$ cat src/rtl/lcd1602_pkg.sv
// lcd1602_pkg: shared definitions for the HD44780-style LCD bus receiver.
//   - command range boundaries used to decode instruction bytes
//   - space character written by the clear/fill sequence
//   - display buffer depth (two 16-character lines)
//   - receiver FSM state enum and a command classifier
package lcd1602_pkg;

    localparam int          BUF_DEPTH    = 32;
    localparam int          ADDR_W       = $clog2(BUF_DEPTH);
    localparam logic [7:0]  CHAR_SPACE   = 8'h20;

    // Lower bound of each instruction range; the highest set bit selects the range.
    localparam logic [7:0]  CMD_CLEAR    = 8'h01;
    localparam logic [7:0]  CMD_HOME_LO  = 8'h02;
    localparam logic [7:0]  CMD_ENTRY_LO = 8'h04;
    localparam logic [7:0]  CMD_DISP_LO  = 8'h08;
    localparam logic [7:0]  CMD_SHIFT_LO = 8'h10;
    localparam logic [7:0]  CMD_FUNC_LO  = 8'h20;
    localparam logic [7:0]  CMD_DDRAM_LO = 8'h80;

    typedef enum logic [1:0] {
        ST_FILL,
        ST_BUSY,
        ST_IDLE
    } lcd_state_e;

    typedef enum logic [2:0] {
        CK_CLEAR,
        CK_HOME,
        CK_ENTRY,
        CK_DISP,
        CK_SHIFT,
        CK_NONE,
        CK_DDRAM
    } cmd_kind_e;

    // Function set, CGRAM address and 0x00 fall into CK_NONE: they only pulse cmd_valid.
    function automatic cmd_kind_e cmd_kind(input logic [7:0] c);
        cmd_kind_e k;
        if (c >= CMD_DDRAM_LO)      k = CK_DDRAM;
        else if (c >= CMD_FUNC_LO)  k = CK_NONE;
        else if (c >= CMD_SHIFT_LO) k = CK_SHIFT;
        else if (c >= CMD_DISP_LO)  k = CK_DISP;
        else if (c >= CMD_ENTRY_LO) k = CK_ENTRY;
        else if (c >= CMD_HOME_LO)  k = CK_HOME;
        else if (c == CMD_CLEAR)    k = CK_CLEAR;
        else                        k = CK_NONE;
        return k;
    endfunction

endpackage

$ cat src/rtl/lcd1602_rx_if.sv
// lcd1602_rx_if: parallel LCD bus as seen by the receiver.
//   lcd_rs  : 0 = command, 1 = data
//   lcd_rw  : 0 = write, 1 = read
//   lcd_en  : strobe, transfer completes on its falling edge
//   lcd_dat : 8-bit bus data
// master drives the bus (host/testbench), slave observes it (receiver).
interface lcd1602_rx_if;
    logic       lcd_rs;
    logic       lcd_rw;
    logic       lcd_en;
    logic [7:0] lcd_dat;

    modport master (output lcd_rs, lcd_rw, lcd_en, lcd_dat);
    modport slave  (input  lcd_rs, lcd_rw, lcd_en, lcd_dat);
endinterface

$ cat src/rtl/lcd_bus_sync.sv
// lcd_bus_sync: brings the asynchronous LCD bus into the clk domain.
//   clk, rst_n     : system clock, synchronous active-low reset
//   bus            : LCD bus (slave modport)
//   xfer_stb       : one-cycle strobe on synchronised lcd_en 1->0
//   xfer_rs/rw/dat : bus fields latched while synchronised lcd_en was high
// All bus bits share one synchroniser chain so rs/rw/dat stay aligned with en.
module lcd_bus_sync #(
    parameter int SYNC_STAGES = 2
) (
    input  logic       clk,
    input  logic       rst_n,
    lcd1602_rx_if.slave bus,
    output logic       xfer_stb,
    output logic       xfer_rs,
    output logic       xfer_rw,
    output logic [7:0] xfer_dat
);

    // Packing: [10]=rw, [9]=rs, [8]=en, [7:0]=dat
    logic [SYNC_STAGES-1:0][10:0] sync_q;
    logic [10:0]                  s;
    logic                         en_s;
    logic                         en_q;

    assign s        = sync_q[SYNC_STAGES-1];
    assign en_s     = s[8];
    assign xfer_stb = en_q & ~en_s;

    always_ff @(posedge clk) begin
        if (!rst_n) begin
            sync_q   <= '0;
            en_q     <= 1'b0;
            xfer_rs  <= 1'b0;
            xfer_rw  <= 1'b0;
            xfer_dat <= 8'h00;
        end else begin
            sync_q[0] <= {bus.lcd_rw, bus.lcd_rs, bus.lcd_en, bus.lcd_dat};
            for (int i = 1; i < SYNC_STAGES; i++)
                sync_q[i] <= sync_q[i-1];
            en_q <= en_s;
            // Hold the last value seen with en high; the strobe cycle sees en low.
            if (en_s) begin
                xfer_rw  <= s[10];
                xfer_rs  <= s[9];
                xfer_dat <= s[7:0];
            end
        end
    end

endmodule

$ cat src/rtl/lcd1602_rx.sv
// lcd1602_rx: HD44780-style receiver with a 2x16 display buffer.
//   clk, rst_n  : system clock, synchronous active-low reset
//   bus         : LCD bus (rs, rw, en, dat), slave modport
//   rd_addr     : buffer read index (0-15 line 1, 16-31 line 2)
//   rd_char     : registered buffer byte at rd_addr
//   cmd_valid   : pulse on accepted command, cmd_code holds it
//   char_valid  : pulse on accepted data byte
//   busy        : emulated busy flag (FILL or BUSY)
//   overrun     : pulse when a write transfer arrives while busy
//   display_on  : display-control D bit
//   ddram_addr  : current buffer write index
module lcd1602_rx
    import lcd1602_pkg::*;
#(
    parameter int BUSY_CYCLES = 40,
    parameter int SYNC_STAGES = 2
) (
    input  logic              clk,
    input  logic              rst_n,
    lcd1602_rx_if.slave       bus,
    input  logic [ADDR_W-1:0] rd_addr,
    output logic [7:0]        rd_char,
    output logic              cmd_valid,
    output logic [7:0]        cmd_code,
    output logic              char_valid,
    output logic              busy,
    output logic              overrun,
    output logic              display_on,
    output logic [ADDR_W-1:0] ddram_addr
);

    localparam int CNT_W = $clog2(BUSY_CYCLES + 1);

    lcd_state_e        state, state_nx;
    logic [ADDR_W-1:0] fill_idx;
    logic [CNT_W-1:0]  busy_cnt;
    logic              inc_mode;
    logic [7:0]        mem [BUF_DEPTH];

    logic              xfer_stb, xfer_rs, xfer_rw;
    logic [7:0]        xfer_dat;
    logic              accept, is_clear, wr_en;
    logic [ADDR_W-1:0] wr_addr, addr_step;
    logic [7:0]        wr_data;

    lcd_bus_sync #(.SYNC_STAGES(SYNC_STAGES)) u_sync (
        .clk      (clk),
        .rst_n    (rst_n),
        .bus      (bus),
        .xfer_stb (xfer_stb),
        .xfer_rs  (xfer_rs),
        .xfer_rw  (xfer_rw),
        .xfer_dat (xfer_dat)
    );

    // Reads (rw=1) are invisible here: no accept, no overrun.
    assign accept    = xfer_stb & ~xfer_rw & (state == ST_IDLE);
    assign is_clear  = ~xfer_rs & (xfer_dat == CMD_CLEAR);
    // Adding all-ones is -1 modulo the buffer depth.
    assign addr_step = inc_mode ? ADDR_W'(1) : '1;
    assign busy      = (state != ST_IDLE);

    always_ff @(posedge clk) begin
        if (!rst_n) state <= ST_FILL;
        else        state <= state_nx;
    end

    always_comb begin
        state_nx = state;
        case (state)
            ST_FILL: if (fill_idx == ADDR_W'(BUF_DEPTH - 1)) state_nx = ST_BUSY;
            ST_BUSY: if (busy_cnt == '0) state_nx = ST_IDLE;
            ST_IDLE: if (accept) state_nx = is_clear ? ST_FILL : ST_BUSY;
            default: state_nx = ST_FILL;
        endcase
    end

    // Single write port: fill owns it in FILL, accepted data in IDLE.
    always_comb begin
        wr_en   = 1'b0;
        wr_addr = fill_idx;
        wr_data = CHAR_SPACE;
        if (state == ST_FILL) begin
            wr_en = 1'b1;
        end else if (accept && xfer_rs) begin
            wr_en   = 1'b1;
            wr_addr = ddram_addr;
            wr_data = xfer_dat;
        end
    end

    always_ff @(posedge clk) begin
        if (wr_en) mem[wr_addr] <= wr_data;
    end

    always_ff @(posedge clk) begin
        if (!rst_n) rd_char <= 8'h00;
        else        rd_char <= mem[rd_addr];
    end

    always_ff @(posedge clk) begin
        if (!rst_n) begin
            fill_idx   <= '0;
            busy_cnt   <= '0;
            inc_mode   <= 1'b1;
            display_on <= 1'b0;
            cmd_code   <= 8'h00;
            ddram_addr <= '0;
            cmd_valid  <= 1'b0;
            char_valid <= 1'b0;
            overrun    <= 1'b0;
        end else begin
            cmd_valid  <= 1'b0;
            char_valid <= 1'b0;
            overrun    <= 1'b0;

            if (state == ST_FILL)            fill_idx <= fill_idx + 1'b1;
            else if (accept && is_clear)     fill_idx <= '0;

            // Load on entry so BUSY lasts exactly BUSY_CYCLES cycles.
            if (state_nx == ST_BUSY && state != ST_BUSY)
                busy_cnt <= CNT_W'(BUSY_CYCLES - 1);
            else if (state == ST_BUSY)
                busy_cnt <= busy_cnt - 1'b1;

            if (xfer_stb && !xfer_rw && state != ST_IDLE) begin
                overrun <= 1'b1;
            end else if (accept && xfer_rs) begin
                char_valid <= 1'b1;
                ddram_addr <= ddram_addr + addr_step;
            end else if (accept) begin
                cmd_valid <= 1'b1;
                cmd_code  <= xfer_dat;
                case (cmd_kind(xfer_dat))
                    CK_CLEAR: begin
                        ddram_addr <= '0;
                        inc_mode   <= 1'b1;
                    end
                    CK_HOME:  ddram_addr <= '0;
                    CK_ENTRY: inc_mode   <= xfer_dat[1];
                    CK_DISP:  display_on <= xfer_dat[2];
                    CK_SHIFT: if (!xfer_dat[3])
                                  ddram_addr <= ddram_addr + (xfer_dat[2] ? ADDR_W'(1) : '1);
                    CK_DDRAM: ddram_addr <= {xfer_dat[6], xfer_dat[3:0]};
                    default:  ;
                endcase
            end
        end
    end

endmodule

$ cat src/flat_wrapper.sv
// flat-port wrapper written by rule: the top's interface ports become plain ports
module lcd1602_rx_flat import lcd1602_pkg::*;
#(
    parameter int BUSY_CYCLES = 40,
    parameter int SYNC_STAGES = 2
)
  (clk, rst_n, rd_addr, rd_char, cmd_valid, cmd_code, char_valid, busy, overrun, display_on, ddram_addr, bus_lcd_rs, bus_lcd_rw, bus_lcd_en, bus_lcd_dat);
  lcd1602_rx_if bus_i ();
  input  logic clk;
  input  logic rst_n;
  input  logic [ADDR_W-1:0] rd_addr;
  output logic [7:0] rd_char;
  output logic cmd_valid;
  output logic [7:0] cmd_code;
  output logic char_valid;
  output logic busy;
  output logic overrun;
  output logic display_on;
  output logic [ADDR_W-1:0] ddram_addr;
  input wire logic [$bits(bus_i.lcd_rs)-1:0] bus_lcd_rs;
  input wire logic [$bits(bus_i.lcd_rw)-1:0] bus_lcd_rw;
  input wire logic [$bits(bus_i.lcd_en)-1:0] bus_lcd_en;
  input wire logic [$bits(bus_i.lcd_dat)-1:0] bus_lcd_dat;
  assign bus_i.lcd_rs = bus_lcd_rs;
  assign bus_i.lcd_rw = bus_lcd_rw;
  assign bus_i.lcd_en = bus_lcd_en;
  assign bus_i.lcd_dat = bus_lcd_dat;
  lcd1602_rx #(.BUSY_CYCLES(BUSY_CYCLES), .SYNC_STAGES(SYNC_STAGES)) u_core (.clk(clk), .rst_n(rst_n), .bus(bus_i), .rd_addr(rd_addr), .rd_char(rd_char), .cmd_valid(cmd_valid), .cmd_code(cmd_code), .char_valid(char_valid), .busy(busy), .overrun(overrun), .display_on(display_on), .ddram_addr(ddram_addr));
endmodule
$ cat config.mk
export PLATFORM = ihp-sg13g2
export DESIGN_NAME = lcd1602_rx_flat
export DESIGN_NICKNAME = d
export VERILOG_FILES = /design/src/rtl/lcd1602_pkg.sv /design/src/rtl/lcd1602_rx_if.sv /design/src/rtl/lcd_bus_sync.sv /design/src/rtl/lcd1602_rx.sv /design/src/flat_wrapper.sv
export SDC_FILE = /design/constraint.sdc
export NUM_CORES = 1
export LEC_CHECK = 0
export BUFFER_PORTS_ARGS = -buffer_cell sg13g2_buf_2
export CAP_MARGIN = 25
export CORE_MARGIN = 22
export CORE_UTILIZATION = 60
export CTS_CLUSTER_SIZE = 8
export DETAILED_ROUTE_END_ITERATION = 6
export PLACE_DENSITY = 0.78
export SLEW_MARGIN = 20
export SYNTH_ARGS = -nofsm -noshare
export SYNTH_HDL_FRONTEND = slang
export SYNTH_SLANG_ARGS = --single-unit
$ cat constraint.sdc
create_clock -name clk -period 1.9 [get_ports clk]
set_input_delay 0.38 -clock clk [delete_from_list [all_inputs] [get_ports clk]]
set_output_delay 0.38 -clock clk [all_outputs]
set_load 0.01 [all_outputs]
==> impl_results.md, run 1 <==
- # setup viols final: 0
- Most frequent cells in the layout: dfrbpq_1, tiehi, mux2_1, buf_1, buf_2
- Crit Path Max Fanout: 8
- Most used DFF post-synth: dfrbpq_1
- Row count: 57
- Hold_buf cts: 0
- Total CTS buffers: 50
- First-pass GRT wire length: 76.69 mm
- Final Cycle Share: 0.9569
- Worst flop-to-flop path startpoint: u_core.state[1]
- Initial antenna violation count: 0
- Multi-input gate area: 11050 µm²
- Clock power share: 0.374
- Via count of the first global-routing pass: 10.42k
- GP Congestion: 0.4946
- Area grow syn2layout: 18.42%
- Wire length per cell: 30.59 µm
- R2r endpoint: u_core.mem[10][6]
- # IOs: 44
- Slew @ Worst Pin: 0.7004 ns
- Flop pwr share: 0.592
- Syn avg cell area: 23.55 µm²
- Via density: 5.989
- CTS Buffer Depth: 3
- Placement Cell Area: 31230 µm²
- Sequential cell area: 16070 µm²
- Max-fanout violation count: 0
- Post-route ant nets: 0
- Iter 0 DRT Violations: 510
- GR Util All Layers: 0.09692
- Internal power: 13.72 mW
- Hold path start: bus_lcd_dat[4]
- Share of cells above drive strength 1: 0.09752
- FILL cells: 1894
- Finished Cell Area: 33660 µm²
- Vias: 9888
- Initial DRT Pass Iterations: 4
- Hold Fails Final Rpt: 0
- Final Max Tran Viols: 0
- Final net count: 1664
- RSZ-0062 raised after global routing: yes
- WS Path Type: flop to flop
- N_taps: 0
- Die Height: 261.7 µm
- Core box area: 46850 µm²
- Worst VDD drop: 0.01016 V
- Hold Crit Class: input pin to flop
- Post-DP HPWL: 36.65 mm
- Worst skew pair latency: 0.32 ns
- Yosys warns: 1
- WHS Path Cells: 2
- Placed cell count: 1591
- Root Driver: buf_8
- Worst Hold Endpoint: u_core.u_sync.sync_q[4]
- Worst R2R Setup Slack: 0.08 ns
- Switching Share: 0.1437
- Die width: 261.7 µm
- Highest Clock Rate: 0.5500 GHz
- IO Port Bufs: 43
- Power Density: 476.0 nW/µm²
- H-Tree Depth: 3
- Largest net degree at the start of global routing: 9
- Reg2reg path depth: 8
- P_leak: 1062 nW
- Grt ovf: 0
- Max Cap Violations: 0
- Crit path time final: 1.818 ns
- Clock-pin transition on the worst setup and hold timing paths: 0.03 ns
- CP startpoint: u_core.state[1]
- Rel. slew slack: 0.7207
- # DRC: 0
- TritonCTS clock tree: built
- Mapped Area: 28430 µm²
- Cells after Synth: 1207
- Unique masters post-synth: 36
- Die area: 68470 µm²
- Status: finished clean
- Metal3 wire len: 22.05 mm
- Metal4 wire length: 1.472 mm
- Non-Filler Instances: 1651
- Element type at the critical path start: flop
- Critical Path RT: 2.09 ns
- Post-Route Skew: 0.01211 ns
- Crit path DAT: 2.01 ns
- CP Capture Type: flop
- Clock sinks: 328
- Wire length on Metal2: 26.98 mm
- Flops & latches, synth: 328
- Psw: 2.302 mW
- Initial Util: 0.6068
- Gate power share: 0.034
- N_diodes: 0
- Seq/Total Area, Yosys: 0.5652
- DRT Wirelength: 50.51 mm
## power groups by stage
stage	Clock, mW	Sequential (mW)	Combinational (mW)
detailed placement	0	9.56	0.530
CTS	6.03	9.48	0.533
floorplan	0	9.54	0.431
finish	6.00	9.48	0.548
global placement	0	9.55	0.527
global route	6.25	9.48	0.587
## layout make-up
class,count,area share
clock buffers,57,0.07098
inverters,19,0.003234
multi-input cells,731,0.3282
flip-flops and latches,328,0.4773
tie cells,328,0.07071
repair buffers,188,0.04953
## synthesized netlist by cell type, types with 2 or more instances
cell type,number,area share
and2_1,45,0.014
or3_1,2,0.00089
buf_1,75,0.019
nor3_2,2,0.0011
o21ai_1,42,0.013
nor3_1,20,0.0064
nor2b_1,13,0.0041
xor2_1,3,0.0015
nand2_1,60,0.015
nand2b_1,35,0.011
and3_1,3,0.0013
nor2_1,36,0.0092
nor4_1,3,0.0011
nand4_1,11,0.0042
a22oi_1,27,0.010
buf_4,14,0.0071
dfrbpq_1,328,0.57
nand3b_1,3,0.0013
nor4_2,2,0.0015
buf_8,4,0.0033
inv_1,18,0.0034
a21o_1,5,0.0022
nor2_2,2,0.00077
xnor2_1,6,0.0031
mux2_1,270,0.17
or2_1,3,0.00096
a21oi_1,51,0.016
buf_2,34,0.011
mux4_1,66,0.088
nand3_1,18,0.0057
## sequential cells by signal, indices dropped and copies added (netlist names), 2 cells and up
| register | cells |
|---|---|
| u_core.fill_idx | 5 |
| u_core.u_sync.xfer_dat | 8 |
| u_core.u_sync.sync_q | 11 |
| u_core.cmd_code | 8 |
| u_core.busy_cnt | 6 |
| u_core.ddram_addr | 5 |
| u_core.rd_char | 8 |
| u_core.state | 2 |
| u_core.u_sync.s | 11 |
| u_core.mem | 256 |
## per-stage QoR
step	setup TNS, ns	worst slack (ns)	total power, mW	hold slack [ns]	utilization
CTS	0	0.02324	16.04	0.1855	0.7176
floorplan	0	0.3178	9.971	0.2490	-
global route	-3.701	-0.08389	16.32	0.1706	0.7186
detailed placement	0	0.05527	10.09	0.2505	0.6666
global placement	0	0.1244	10.08	0.2501	0.6666
finish	0	0.08183	16.02	0.2118	0.7186
## repair_timing
action,4_1_cts,5_1_grt
hold endpoints to repair,0,0
endpoints found under the setup margin,0,160
setup buffers,0,3
gates resized for setup,0,2
## routing by layer
metal   global-route usage  up-vias  part of all wire
Metal2              0.2391     4500              0.53
Metal1                   -     5173                 -
Metal4            0.003048        0             0.029
Metal3              0.1547      215              0.44
Metal5                   0        -                 0
## kinds of logic (layout without fill, tap and decap cells)
kind of cell | Yosys count | after routing | share of synthesized area
buf+inv | 147 | 264 | 0.04589
simple gates | 261 | 261 | 0.08100
mux | 336 | 336 | 0.2608
other cells | 1 | 328 | 0.0002553
flops | 328 | 328 | 0.5652
compound gates | 125 | 125 | 0.04222
xor+xnor | 9 | 9 | 0.004596
## critical path, cell delays in order (launching register included)
cell and delay, ns:
dfrbpq_1 0.26, nor2b_2 0.21, nand4_1 0.21, buf_1 0.17, nor3_1 0.25, nand2_1 0.10, o21ai_1 0.07, buf_2 0.21
mux2_1 0.20
## how the worst max path moves through the flow
stage                     slack, ns  depth (start not counted)           endpoint
final                          0.08                          8  u_core.mem[10][6]
after global routing          -0.08                          8   u_core.mem[2][6]
after CTS                      0.02                          8  u_core.mem[16][7]
after detailed placement       0.06                          8  u_core.mem[16][7]
after global placement         0.12                          8  u_core.mem[20][7]
after floorplan                0.32                          6  u_core.rd_char[5]
Power figures use the tool's default switching activity.
==> inputs of run 2 (changes only) <==
Settings changed: ABC_AREA set to 1, PLACE_DENSITY 0.78 to 0.77, REMOVE_ABC_BUFFERS set to 1.
==> impl_results.md, run 2 <==
- Crit path DAT: 1.97 ns
- GR Util Metal4: 0.003115
- Syn avg cell area: 14.78 µm²
- Rel. slew slack: 0.8945
- Post-DP HPWL: 45.59 mm
- Final worst slack: 0.1164 ns
- Die width: 268.6 µm
- Crit Path Max Fanout: 8
- Mapped Area: 30270 µm²
- Core box area: 49990 µm²
- N_taps: 0
- Post-Route Skew: 0.01064 ns
- Via count of the first global-routing pass: 14.45k
- CP Cell Sequence: inv_2 > nor2_2 > inv_1 > nor2_2 > nand2_2 > buf_2 > o21ai_1 > inv_1 > nand2_2 > nor2_2 > buf_8 > buf_1 > nand2_2 > buf_1 > nor2_1 > a21oi_1
- Vias: 14.58k
- Internal power: 14.18 mW
- Initial Util: 0.6056
- Worst skew pair latency: 0.32 ns
- Area grow syn2layout: 20.91%
- Die Height: 268.6 µm
- Non-Filler Instances: 2605
- Psw: 2.810 mW
- Post-route ant nets: 0
- Yosys top cell by area: dfrbpq_1
- Hold Crit Class: input pin to flop
- CP Capture Type: flop
- Share of cells above drive strength 1: 0.09712
- WHS Path Cells: 3
- # setup viols final: 0
- Most frequent cells in the layout: nand2_1, dfrbpq_1, tiehi, a21oi_1, inv_1
- Max Cap Violations: 0
- Root Driver: buf_8
- Row count: 59
- Placement Cell Area: 33940 µm²
- GR Util All Layers: 0.1098
- Slew @ Worst Pin: 0.2644 ns
- Highest-delay cell along the critical path: o21ai_1
- Element type at the critical path start: flop
- First-pass GRT wire length: 95.60 mm
- Place WS: -0.06122 ns
- Gate power share: 0.057
- Placed cell count: 2529
- Largest Register: u_core.mem
- GRT Metal3 Usage: 0.1702
- IO Port Bufs: 43
- Worst VDD drop: 0.006011 V
- Commonest non-fill, non-tap cell in the layout: nand2_1
- Max-fanout violation count: 0
- Crit path max-delay family: buffers and inverters
- Cells after Synth: 2048
- Yosys warns: 1
- CTS Buffer Depth: 3
- Ranking of synthesized cells by area: dfrbpq_1, a21oi_1, nand2_1
- Via density: 5.596
- Grt ovf: 0
- Seq/Total Area, Yosys: 0.5308
- Commonest cells post-synth: nand2_1, dfrbpq_1, a21oi_1
- Wire length per cell: 23.21 µm
- Flops & latches, synth: 328
- Crit. path cell count: 16
- Worst R2R Setup Slack: 0.12 ns
- Largest net degree at the start of global routing: 9
- Unique masters post-synth: 29
- Clock power share: 0.357
- N_diodes: 0
- WS Path Type: flop to flop
- # DRC: 0
- Die area: 72160 µm²
- Critical Path RT: 2.08 ns
- GR Util Metal2: 0.2774
- Initial DRT Pass Iterations: 5
- Crit path time final: 1.784 ns
- Status: finished clean
- Most numerous cell in the Yosys netlist: nand2_1
- P_leak: 1060 nW
- DRT Wirelength: 60.48 mm
- Max reg flops: 256
- Power Density: 464.1 nW/µm²
- H-Tree Depth: 3
- Busiest grt layer: Metal2
- Finished Cell Area: 36600 µm²
- Final Cycle Share: 0.9387
- Hold Fails Final Rpt: 0
- Most used DFF post-synth: dfrbpq_1
- Highest Clock Rate: 0.5607 GHz
- Hold_buf cts: 0
- Total CTS buffers: 50
- Switching Share: 0.1654
- Final Max Tran Viols: 0
- Total power: 16.99 mW
- Buf/Inv on CP: 7
- Flop pwr share: 0.586
- GP Congestion: 0.4993
- Util after Layout: 0.7322
- # IOs: 44
- Clock-pin transition on the worst setup and hold timing paths: 0.03 ns
- CP peak stage delay: 0.21 ns
- Iter 0 DRT Violations: 828
- Final net count: 2618
- Reg2reg path depth: 16
- Initial antenna violation count: 0
- Clock sinks: 328
- Post-synth top area share: 0.5308
- TritonCTS clock tree: built
[run 2: cells by family (layout without fill, tap and decap cells)]
| group | count (synthesis) | count (layout) | synth area share |
|---|---|---|---|
| AND/OR/NAND/NOR | 853 | 853 | 0.2267 |
| AO/OA/AOI/OAI | 479 | 479 | 0.1475 |
| buffers and inverters | 378 | 608 | 0.09044 |
| flip-flops | 328 | 328 | 0.5308 |
| XOR/XNOR | 9 | 9 | 0.004315 |
| other | 1 | 328 | 0.0002397 |
[run 2: cell type report]
type | count | area, µm²
Tie cell | 328 | 2380
Inverter | 228 | 1250
Sequential cell | 328 | 16070
Clock buffer | 57 | 2390
Fill cell | 2286 | 13390
Multi-Input combinational cell | 1341 | 11490
Timing Repair Buffer | 323 | 3028
[run 2: path summary, 6_finish.rpt]
kind	startpoint	end
max	u_core.state[1]	u_core.mem[8][7]
min	bus_lcd_dat[3]	u_core.u_sync.sync_q[3]
max reg2reg	u_core.state[1]	u_core.mem[8][7]
min reg2reg	u_core.u_sync.sync_q[5]	u_core.u_sync.s[5]
[run 2: per-layer routing]
layer	share of wire	routed length, µm
Metal5	0.00020	12
Metal4	0.042	2568
Metal2	0.53	31770
Metal3	0.43	26130
[run 2: worst register-to-register path, delay by kind of cell (launching register included)]
family	cells	stage delay, ns
buffers and inverters	7	0.70
AOI/OAI and AO/OA	2	0.29
DFF	1	0.19
and+or+nand+nor	7	0.49
[run 2: power groups by stage]
| stage | clock network (mW) | registers [mW] | logic, mW |
|---|---|---|---|
| floorplan | 0 | 10.0 | 0.561 |
| global placement | 0 | 10.0 | 0.901 |
| detailed placement | 0 | 10.0 | 0.932 |
| CTS | 6.07 | 9.96 | 0.939 |
| global route | 6.30 | 9.98 | 1.09 |
| finish | 6.06 | 9.96 | 0.969 |
[run 2: metrics by stage]
stage	TNS (ns)	hold slack, ns
after floorplan	-127.48	0.2388
after global placement	0	0.2427
after detailed placement	-0.3829	0.2467
after CTS	-0.008354	0.1800
after global routing	-0.07151	0.1646
final	0	0.2123
[run 2: timing repair]
action / in CTS / in global routing
setup endpoints to repair: 24 / 240
pin swaps: 0 / 10
setup buffers: 0 / 19
gates resized for setup: 2 / 18
cloned: 0 / 0
hold endpoints to repair: 0 / 0
==> inputs of run 3 (changes only) <==
Settings changed: ABC_AREA 1 to unset, PLACE_DENSITY 0.77 to 0.78.
==> impl_results.md, run 3 (same netlist as run 1, synthesis figures left out) <==
- Row count: 57
- Total CTS buffers: 50
- Crit path DAT: 1.91 ns
- DRT Wirelength: 50.05 mm
- Max Cap Violations: 0
- Critical Path RT: 2.10 ns
- Internal power: 13.73 mW
- Post-Route Skew: 0.009234 ns
- First-pass GRT wire length: 76.05 mm
- CTS Buffer Depth: 3
- Via density: 6.042
- Hold Crit Class: input pin to flop
- Most frequent cells in the layout: dfrbpq_1, tiehi, mux2_1, buf_1, buf_2
- Final Cycle Share: 0.9040
- Element type at the critical path start: flop
- Share of cells above drive strength 1: 0.1016
- Largest Register: u_core.mem
- N_taps: 0
- Highest-delay cell along the critical path: dfrbpq_1
- Core box area: 46850 µm²
- Switching Share: 0.1432
- Worst skew pair latency: 0.32 ns
- Flop pwr share: 0.591
- Post-DP HPWL: 36.73 mm
- Hold Worst Slack: 0.2145 ns
- Clock power share: 0.373
- Power Density: 473.6 nW/µm²
- IO Port Bufs: 43
- CP Capture Type: flop
- Largest net degree at the start of global routing: 9
- Die area: 68470 µm²
- Initial Util: 0.6068
- N_diodes: 0
- Crit path max-delay family: buffers and inverters
- Hold_buf cts: 0
- # IOs: 44
- WS Path Type: flop to flop
- Post-route ant nets: 0
- Crit Path Max Fanout: 8
- Final net count: 1666
- Wire length on Metal2: 26.85 mm
- Highest Clock Rate: 0.5822 GHz
- Hold Fails Final Rpt: 0
- Status: finished clean
- Util after Layout: 0.7223
- Metal3 wire len: 21.79 mm
- GR Util All Layers: 0.09605
- P_leak: 1062 nW
- CP Cell Sequence: nor2b_2 > buf_2 > inv_4 > nor4_2 > buf_2 > nand2_2 > nor2_2 > a22oi_1 > buf_1 > mux2_1
- Max reg flops: 256
- Iter 0 DRT Violations: 580
- Slew @ Worst Pin: 0.6983 ns
- Total power: 16.03 mW
- RSZ-0062 raised after global routing: no
- Place WS: 0.09641 ns
- Die Height: 261.7 µm
- Worst VDD drop: 0.007124 V
- Metal4 wire length: 1.385 mm
- Rel. slew slack: 0.7215
- Crit path time final: 1.718 ns
- Final Max Tran Viols: 0
- Initial antenna violation count: 0
- Max-fanout violation count: 0
- # setup viols final: 0
- CP peak stage delay: 0.26 ns
- Vias: 9988
- TritonCTS clock tree: built
- Psw: 2.296 mW
- # DRC: 0
- Root Driver: buf_8
- Grt ovf: 0
- Final worst slack: 0.1824 ns
- Buf/Inv on CP: 4
- Most Frequent Cell on Critical Path: buf_2
- Gate power share: 0.035
- Setup TNS: 0 ns
- Die width: 261.7 µm
- GP Congestion: 0.5055
- Clock sinks: 328
- Initial DRT Pass Iterations: 5
- H-Tree Depth: 3
- Area grow syn2layout: 19.04%
- Via count of the first global-routing pass: 10.38k
- Clock-pin transition on the worst setup and hold timing paths: 0.03 ns
- Wire length per cell: 30.28 µm
run 3: cell count changes in the layout (fill, tap and decap cells not counted), sizes merged, moves of 15 or more:
cell / previous run / this run
nor2: 194 / 38
a21oi: 300 / 51
o21ai: 147 / 42
mux4: 0 / 66
a22oi: 9 / 27
mux2: 0 / 270
inv: 228 / 19
nor3: 7 / 22
nand2: 398 / 61
buf: 380 / 247
a21o: 20 / 5
nand3: 209 / 18
and2: 5 / 45
run 3: layout make-up:
class | count | area [µm²]
flip-flops and latches | 328 | 16070
fillers | 1862 | 13010
clock buffers | 57 | 2390
repair buffers | 190 | 1829
multi-input cells | 731 | 11060
inverters | 19 | 108.9
tie cells | 328 | 2380
run 3: repair_timing:
item,CTS,global route
hold endpoints to repair,0,0
setup buffers,0,4
setup endpoints to repair,0,82
resized for setup,0,5
run 3: power by group through the flow:
stage / registers (mW) / clock network (mW) / logic [mW]
6_report: 9.48 / 5.99 / 0.564
3_3_place_gp: 9.55 / 0 / 0.538
2_1_floorplan: 9.55 / 0 / 0.341
5_1_grt: 9.48 / 6.25 / 0.604
4_1_cts: 9.48 / 6.03 / 0.546
3_5_place_dp: 9.55 / 0 / 0.543
run 3: layer usage:
| layer | global-route usage | vias to the layer above | part of all wire |
|---|---|---|---|
| Metal4 | 0.0005079 | 7 | 0.028 |
| Metal5 | 0 | - | 0.00046 |
| Metal3 | 0.1500 | 244 | 0.44 |
| Metal1 | - | 5184 | - |
| Metal2 | 0.2438 | 4553 | 0.54 |
run 3: worst paths after layout:
| kind | cells past startpoint | slack (ns) | startpoint | endpoint |
|---|---|---|---|---|
| worst max-delay path | 10 | 0.18 | u_core.state[1] | u_core.mem[13][2] |
| worst min-delay path | 2 | 0.21 | bus_lcd_dat[7] | u_core.u_sync.sync_q[7] |
| worst max register to register | 10 | 0.18 | u_core.state[1] | u_core.mem[13][2] |
| worst min register to register | 1 | 0.26 | u_core.u_sync.sync_q[7] | u_core.u_sync.s[7] |
run 3: stage by stage:
step / cells / instance area (µm²)
5_1_grt: 1653 / 33840
4_1_cts: 1649 / 33790
2_1_floorplan: 1406 / 29610
3_5_place_dp: 1592 / 31400
6_report: 1653 / 33840
3_3_place_gp: 1592 / 31400
run 3: worst reg2reg max path, stage delays in order (launching register included):
cell      delay [ns]
dfrbpq_1        0.26
nor2b_2         0.17
buf_2           0.11
inv_4           0.03
nor4_2          0.12
buf_2           0.15
nand2_2         0.10
nor2_2          0.11
a22oi_1         0.10
buf_1           0.25
mux2_1          0.20
